===== src/rtl/conv_sched.sv =====
// conv_sched: per-tile sequencer for the 32-layer parallel conv array.
// Clears the accumulators, streams image/weight reads under conv_en, drains, then hands off each psum tile.
module conv_sched #(
   parameter int IMG_AW   = 10,
   parameter int WGT_AW   = 8,
   parameter int ACC_W    = 8,
   parameter int TILE_W   = 16,
   parameter int CONV_LAT = 2
) (
   input  logic              i_clk,
   input  logic              i_rst,
   input  logic              i_start,
   input  logic [ACC_W-1:0]  i_cfg_acc_len,
   input  logic [TILE_W-1:0] i_cfg_tiles,
   input  logic [IMG_AW-1:0] i_cfg_img_base,
   input  logic [WGT_AW-1:0] i_cfg_wgt_base,
   output logic              o_img_rd_en,
   output logic [IMG_AW-1:0] o_img_rd_addr,
   output logic              o_wgt_rd_en,
   output logic [WGT_AW-1:0] o_wgt_rd_addr,
   output logic              o_conv_en,
   output logic              o_psum_clr,
   output logic              o_out_valid,
   input  logic              i_out_ready,
   output logic [TILE_W-1:0] o_tile_idx,
   output logic              o_busy,
   output logic              o_done
);

   localparam logic [2:0] S_IDLE  = 3'd0;
   localparam logic [2:0] S_CLEAR = 3'd1;
   localparam logic [2:0] S_RUN   = 3'd2;
   localparam logic [2:0] S_DRAIN = 3'd3;
   localparam logic [2:0] S_OUT   = 3'd4;
   localparam logic [2:0] S_DONE  = 3'd5;

   // Drain covers one buffer cycle plus the array latency.
   localparam int               DRN_W    = $clog2(CONV_LAT + 2);
   localparam logic [DRN_W-1:0] DRN_LAST = DRN_W'(CONV_LAT);

   logic [2:0]        r_state;
   logic [ACC_W-1:0]  r_acc_len;
   logic [TILE_W-1:0] r_tiles;
   logic [IMG_AW-1:0] r_img_base;
   logic [WGT_AW-1:0] r_wgt_base;
   logic [ACC_W-1:0]  r_k;
   logic [DRN_W-1:0]  r_drn;
   logic [IMG_AW-1:0] r_img_off;
   logic [TILE_W-1:0] r_tile_idx;
   logic              r_rd_en;
   logic [IMG_AW-1:0] r_img_addr;
   logic [WGT_AW-1:0] r_wgt_addr;
   logic              r_conv_en;
   logic              r_psum_clr;
   logic              r_out_valid;
   logic              r_busy;
   logic              r_done;

   logic [2:0]        w_state_nxt;
   logic [ACC_W-1:0]  w_k_nxt;
   logic [DRN_W-1:0]  w_drn_nxt;
   logic [IMG_AW-1:0] w_off_nxt;
   logic [TILE_W-1:0] w_tile_nxt;
   logic              w_latch;
   logic              w_hs;
   logic              w_last_tile;
   logic [IMG_AW-1:0] w_img_addr_nxt;
   logic [WGT_AW-1:0] w_wgt_addr_nxt;

   assign w_hs        = r_out_valid & i_out_ready;
   assign w_last_tile = ((r_tile_idx + TILE_W'(1)) == r_tiles);

   // Image address uses a running per-tile offset instead of tile_idx*acc_len.
   assign w_img_addr_nxt = r_img_base + r_img_off + IMG_AW'(w_k_nxt);
   assign w_wgt_addr_nxt = r_wgt_base + WGT_AW'(w_k_nxt);

   // Next-state and counter update logic.
   always_comb begin
      w_state_nxt = r_state;
      w_k_nxt     = r_k;
      w_drn_nxt   = r_drn;
      w_off_nxt   = r_img_off;
      w_tile_nxt  = r_tile_idx;
      w_latch     = 1'b0;
      case (r_state)
         S_IDLE: begin
            if (i_start) begin
               w_latch    = 1'b1;
               w_off_nxt  = '0;
               w_tile_nxt = '0;
               if ((i_cfg_acc_len == '0) || (i_cfg_tiles == '0)) begin
                  w_state_nxt = S_DONE;
               end else begin
                  w_state_nxt = S_CLEAR;
               end
            end else begin
               w_state_nxt = S_IDLE;
            end
         end
         S_CLEAR: begin
            w_state_nxt = S_RUN;
            w_k_nxt     = '0;
         end
         S_RUN: begin
            if (r_k == (r_acc_len - ACC_W'(1))) begin
               w_state_nxt = S_DRAIN;
               w_drn_nxt   = '0;
            end else begin
               w_k_nxt = r_k + ACC_W'(1);
            end
         end
         S_DRAIN: begin
            if (r_drn == DRN_LAST) begin
               w_state_nxt = S_OUT;
            end else begin
               w_drn_nxt = r_drn + DRN_W'(1);
            end
         end
         S_OUT: begin
            if (w_hs) begin
               if (w_last_tile) begin
                  w_state_nxt = S_DONE;
               end else begin
                  w_state_nxt = S_CLEAR;
                  w_tile_nxt  = r_tile_idx + TILE_W'(1);
                  w_off_nxt   = r_img_off + IMG_AW'(r_acc_len);
               end
            end else begin
               w_state_nxt = S_OUT;
            end
         end
         S_DONE: begin
            w_state_nxt = S_IDLE;
            w_tile_nxt  = '0;
         end
         default: begin
            w_state_nxt = S_IDLE;
            w_tile_nxt  = '0;
         end
      endcase
   end

   // State, job configuration and loop counters.
   always_ff @(posedge i_clk) begin
      if (i_rst) begin
         r_state    <= S_IDLE;
         r_acc_len  <= '0;
         r_tiles    <= '0;
         r_img_base <= '0;
         r_wgt_base <= '0;
         r_k        <= '0;
         r_drn      <= '0;
         r_img_off  <= '0;
         r_tile_idx <= '0;
      end else begin
         r_state    <= w_state_nxt;
         r_k        <= w_k_nxt;
         r_drn      <= w_drn_nxt;
         r_img_off  <= w_off_nxt;
         r_tile_idx <= (w_state_nxt == S_DONE) ? '0 : w_tile_nxt;
         if (w_latch) begin
            r_acc_len  <= i_cfg_acc_len;
            r_tiles    <= i_cfg_tiles;
            r_img_base <= i_cfg_img_base;
            r_wgt_base <= i_cfg_wgt_base;
         end
      end
   end

   // Registered outputs, decoded from the state being entered.
   always_ff @(posedge i_clk) begin
      if (i_rst) begin
         r_rd_en     <= 1'b0;
         r_img_addr  <= '0;
         r_wgt_addr  <= '0;
         r_conv_en   <= 1'b0;
         r_psum_clr  <= 1'b0;
         r_out_valid <= 1'b0;
         r_busy      <= 1'b0;
         r_done      <= 1'b0;
      end else begin
         r_rd_en     <= (w_state_nxt == S_RUN);
         r_conv_en   <= r_rd_en;
         r_psum_clr  <= (w_state_nxt == S_CLEAR);
         r_out_valid <= (w_state_nxt == S_OUT);
         r_busy      <= (w_state_nxt != S_IDLE);
         r_done      <= (w_state_nxt == S_DONE);
         if (w_state_nxt == S_RUN) begin
            r_img_addr <= w_img_addr_nxt;
            r_wgt_addr <= w_wgt_addr_nxt;
         end
      end
   end

   assign o_img_rd_en   = r_rd_en;
   assign o_wgt_rd_en   = r_rd_en;
   assign o_img_rd_addr = r_img_addr;
   assign o_wgt_rd_addr = r_wgt_addr;
   assign o_conv_en     = r_conv_en;
   assign o_psum_clr    = r_psum_clr;
   assign o_out_valid   = r_out_valid;
   assign o_tile_idx    = r_tile_idx;
   assign o_busy        = r_busy;
   assign o_done        = r_done;

endmodule

===== config.mk =====
export PLATFORM = asap7
export DESIGN_NAME = conv_sched
export DESIGN_NICKNAME = d
export VERILOG_FILES = /design/src/rtl/conv_sched.sv
export SDC_FILE = /design/constraint.sdc
export NUM_CORES = 1
export LEC_CHECK = 0
export ABC_AREA = 1
export BUFFER_PORTS_ARGS = -buffer_cell BUFx2_ASAP7_75t_R
export CELL_PAD_IN_SITES_DETAIL_PLACEMENT = 0
export CELL_PAD_IN_SITES_GLOBAL_PLACEMENT = 1
export CORE_MARGIN = 1.2
export CORE_UTILIZATION = 45
export CORNER = TC
export CTS_CLUSTER_SIZE = 40
export DETAILED_ROUTE_END_ITERATION = 10
export PLACE_DENSITY_LB_ADDON = 0.2
export SKIP_CTS_REPAIR_TIMING = 1
export SLEW_MARGIN = 20
export SYNTH_ARGS = -nofsm -noshare
export SYNTH_HDL_FRONTEND = slang
export SYNTH_SLANG_ARGS = --single-unit
export TNS_END_PERCENT = 20

===== constraint.sdc =====
# times in ps, capacitances in fF
create_clock -name i_clk -period 860 [get_ports i_clk]
set_input_delay 172 -clock i_clk [delete_from_list [all_inputs] [get_ports i_clk]]
set_output_delay 172 -clock i_clk [all_outputs]
set_load 0.5 [all_outputs]

# Word-level counts from Yosys, hierarchy flattened
# Cells that the tools add are included.
# word_totals
input_bits	46
output_inout_bits	41
register_bits	105
word_cells	77
# op_classes
bitwise_logic	2
reduce_logical	12
muxes	22
eq_ne	16
addsub	8
# op_table
cell	count
16-bit 2-to-1 mux	3
16-bit case mux with 3 select lines	1
10-bit 2-to-1 mux	3
10-bit by 8-bit adder with 10-bit output	2
10-bit case mux with 2 select lines	1
3-bit 2-to-1 mux	6
16-bit by 1-bit adder with 16-bit output, second input constant	1
16-bit equality test	1
16-bit zero test	1
8-bit case mux with 2 select lines	1
3-bit case mux with 5 select lines	1
10-bit adder	1
2-bit != test, second input constant	5
3-bit by 2-bit equality test with 1-bit output, second input constant	3
3-bit equality test, second input constant	3
8-bit by 1-bit adder with 8-bit output, second input constant	1
8-bit adder	1
8-bit equality test	1
8-bit zero test	1
8-bit 2-to-1 mux	1
4-bit AND reduction	2
8-bit by 1-bit subtractor with 8-bit output, second input constant	1
3-bit by 1-bit equality test with 1-bit output, second input constant	2
2-bit 2-to-1 mux	2
other kinds (13)	15

# Logic depth before layout (Yosys ltp)
# depth
ltp_word	7
mapped_depth	24
depth_no_buf	23

# Worst setup path after synthesis
# No wires, ideal clock.
# synth_path
path_type	reg-to-reg
start	reg r_acc_len[1]
end	reg r_img_addr[8], in the netlist o_img_rd_addr[8]
path_slack_ps	205.0
path_buffers	1
stages_incl_launch_ff	23
period_less_slack_ps	655.0
setup_time_ps	17.9
arrival_ps	637.1
cell_sequence	DFFHQNx1 BUFx3 AND2x4 NAND2x1 NAND3x1 NAND2x1 NOR2x1 INVx1 NOR2x1 NAND2x1 AO21x1 AND2x2 FAx1 FAx1 INVx1 FAx1 OA21x2 NOR2x1 NAND2x1 AO22x1 XOR2x2 OA21x2 OA21x2
# synth_between
elab_chain_cells	5
elab_cells_between_ends	8
classes_between	add/sub (2); eq/ne (2); mux (4)
# synth_lines
element	line	text
start, declared	42	logic [ACC_W-1:0] r_acc_len;
start signal, assigned	162	r_acc_len <= i_cfg_acc_len;
8-bit by 1-bit subtractor with 8-bit output *	105	if (r_k == (r_acc_len - ACC_W'(1))) begin
8-bit equality test *	105	
8-bit 2-to-1 mux or 3-bit 2-to-1 mux (tied branches)	105	
8-bit case mux with 2 select lines or 3-bit case mux with 5 select lines (tied branches)	85	case (r_state)
10-bit by 8-bit adder with 10-bit output or 3-bit by 2-bit equality test with 1-bit output (tied branches)	74, 188	
end signal, assigned	189	r_img_addr <= w_img_addr_nxt;
end, declared	51	logic [IMG_AW-1:0] r_img_addr;
# Every way passes the cells marked *; elsewhere a longest branch is shown, timed or not.
# A chain may end at the register's enable or synchronous reset.

# Final worst setup path
# layout_path
start	reg r_acc_len[1]
end	reg r_img_addr[9], in the netlist o_img_rd_addr[9]
# Same word-level chain as after synthesis.

==> reports/qor.yml <==
rsz0062_at_grt: "no"
worstMarginPinSlew_ps: 200.4
clkLatencyLatePin_ps: 70
num_antenna_cells: 0
setup_viol: 0
ir_drop_uv: 1069
maxCapViolations: 0
drc: 0
nNetsFinal: 987
synth_fa_ha_area_frac: 0.03027
clkTransAtPathRegs_ps: 33
seq_area_frac_synth: 0.2903
critical_path.cell_chain: "NAND2x2 > NOR2x1 > OAI21x1 > NAND2x1 > NOR2x1 > INVx1 > NOR2x1 > NAND2x1 > AO21x1 > AND2x2 > FAx1 > FAx1 > INVx1 > OA21x2 > OAI22x1 > OA21x2 > AOI21x1 > AO21x1 > XOR2x2 > OA21x2 > OA21x2"
io_pins: 87
power_per_cell_area_nw_per_um2: 3605
cts-root-buf: "BUFx4"
synth_top_cell_by_area: "DFFHQNx1"
routed_wl_um: 2128
wl_per_cell_um: 2.042
io_buffers: 86
layout_commonest_cell: "INVx1"
hold_violations: 0
avgViaCountPerCell: 6.721
critPathRequiredTime_ps: 916
synth_cell_types: 39
route.antenna.remaining_nets: 0
slew_headroom: 0.3739
p_leak_uw: 0.09894
dr.pass1.iters: 4
cp_top_family: "simple AND/OR/NAND/NOR gates"
cts.sinks: 105
fin_tns_setup_ps: 0
cts_tree: "done"
core_area_um2: 230.2
fin_crit_ps: 711.9
final_cell_mix: "120 x INVx1, 105 x DFFHQNx1, 87 x BUFx2"
path_max_fanout: 8
drt-initial-drc-count: 115
finalWeightedCongestion: 0.5453
synth.ff_latch_count: 105
crit_path_top_delay_cell: "DFFHQNx1"
slew_violations: 0
grt_pass1_wl_um: 3423
period_share: 0.8278
avgSynthCellArea_um2: 0.1232
status: "finished, final reports clean"
synth_top_area_frac: 0.2903
die_area_um2: 313.6
layout-drive-gt1-share: 0.3688
ys_top_cells_by_area: "DFFHQNx1 29%, OA21x2 7.9%, NAND2x1 7.1%"
hpwl_um: 1623
max_freq_ghz: 1.405
netlist_area_um2: 105.5
startpoint_type: "register"
synth_compound_area_frac: 0.2433
crit_top_cell: "OA21x2"
cp.arrival_ps: 768
finClkSkew_ps: 6.391
synth_comb_area_leader: "simple AND/OR/NAND/NOR gates"
crit_path_max_incr_delay_ps: 96
p_total_uw: 414.1
track_usage: 0.08373
grt_max_degree: 63
async_flop_share: 0
h-tree-depth: 3
die_y_um: 17.71
netlist_instances: 856
setup.worst_path.class: "register to register"
num_vias: 7003
dieWidth_um: 17.71
min_path_type: "register to register"
yosys.area_share.xor_xnor: 0.08419
synthFlopType: "DFFHQNx1"
grt_pass1_vias: 6915
start_util: 0.4581
area_growth_pct: 8.902
synthSimpleGateAreaFrac: 0.2668
crit_buf_inv: 2
syn_nets: 917
endpoint_kind: "register"
cts_max_path_buffers: 2
fp-row-count: 56
grt-ovfl-total: 0
synth_warnings: 1
numCtsBuffers: 9
-- cell usage after synthesis, types with 5 or more instances --
master    number
FAx1          15
DFFHQNx1     105
INVx2         11
AOI21x1       41
NOR2x1        79
OA21x2        82
BUFx2         25
XOR2x2        43
AND3x1        14
NOR2x2        17
OR4x1          5
NAND2x1       86
AO21x1        20
NOR3x1         9
NAND3x1       13
INVx1        122
AND2x2        32
OAI21x1       60
XNOR2x2        8
OA211x2       23
NAND2x2        9
-- area by class of cell --
class	instances	area (um2)
inverters	135	6.197
clock inverters	3	0.5686
flip-flops and latches	105	30.62
repair buffers	91	6.707
multi-input cells	584	65.87
clock buffers	12	1.633
fillers	1312	115.4
well taps	112	3.266
-- cells by family (layout without fill, tap and decap cells) --
group / count (synthesis) / after routing
simple gates: 279 / 279
compound gates: 234 / 234
buf+inv: 167 / 241
flops: 105 / 105
xor+xnor: 55 / 55
fa+ha+maj: 16 / 16
-- report_power, final --
group / internal [uW] / switching, uW / total, uW / leakage (uW)
clock: 39.3 / 53.5 / 92.7 / 0.00262
combinational: 64.2 / 77.7 / 142 / 0.0728
sequential: 166 / 13.2 / 179 / 0.0235
-- flip-flops by register name (all words and copies together) (netlist names) --
name and flops:
o_done 1, o_img_rd_en 1, r_acc_len 8, r_img_off 10, o_busy 1, o_out_valid 1, o_img_rd_addr 10, r_img_base 10
o_tile_idx 16, r_k 8, r_state 3, o_psum_clr 1, o_wgt_rd_addr 8, r_wgt_base 8, r_tiles 16, o_conv_en 1
r_drn 2
-- final timing paths --
path | from | end | slack [ps] | depth (start not counted)
setup / recovery | r_acc_len[1] | o_img_rd_addr[9] | 148 | 21
hold / removal | o_img_rd_addr[3] | o_img_rd_addr[3] | 53 | 1
setup reg to reg | r_acc_len[1] | o_img_rd_addr[9] | 148 | 21
hold reg to reg | o_img_rd_addr[3] | o_img_rd_addr[3] | 53 | 1
-- worst reg2reg max path, stage by stage (launching register included) --
cell      delay (ps)
DFFHQNx1          96
NAND2x2           43
NOR2x1            28
OAI21x1           19
NAND2x1           16
NOR2x1            37
INVx1             33
NOR2x1            38
NAND2x1           15
AO21x1            32
AND2x2            29
FAx1              73
FAx1              32
INVx1             22
OA21x2            24
OAI22x1           16
OA21x2            31
AOI21x1           11
AO21x1            28
XOR2x2            32
OA21x2            20
OA21x2            22
-- per-stage QoR --
stage	std cells	util	cell area [um2]	setup slack, ps	hold slack, ps
2_1_floorplan	856	-	105.5	205.0	51.38
3_3_place_gp	1027	0.4893	112.7	156.1	53.43
3_5_place_dp	1027	0.4893	112.7	147.9	53.91
4_1_cts	1042	0.4989	114.9	145.5	53.26
5_1_grt	1042	0.4989	114.9	113.3	55.62
6_report	1042	0.4989	114.9	148.1	52.73
-- metal layers --
metal	wire length, um	part of all wire	GRT usage
M2	860	0.40	0.1807
M3	1099	0.52	0.1826
M4	109	0.051	0.02221
M5	58	0.027	0.01829
M6	0	0	0
M7	0	0	0
Power figures use the tool's default switching activity.
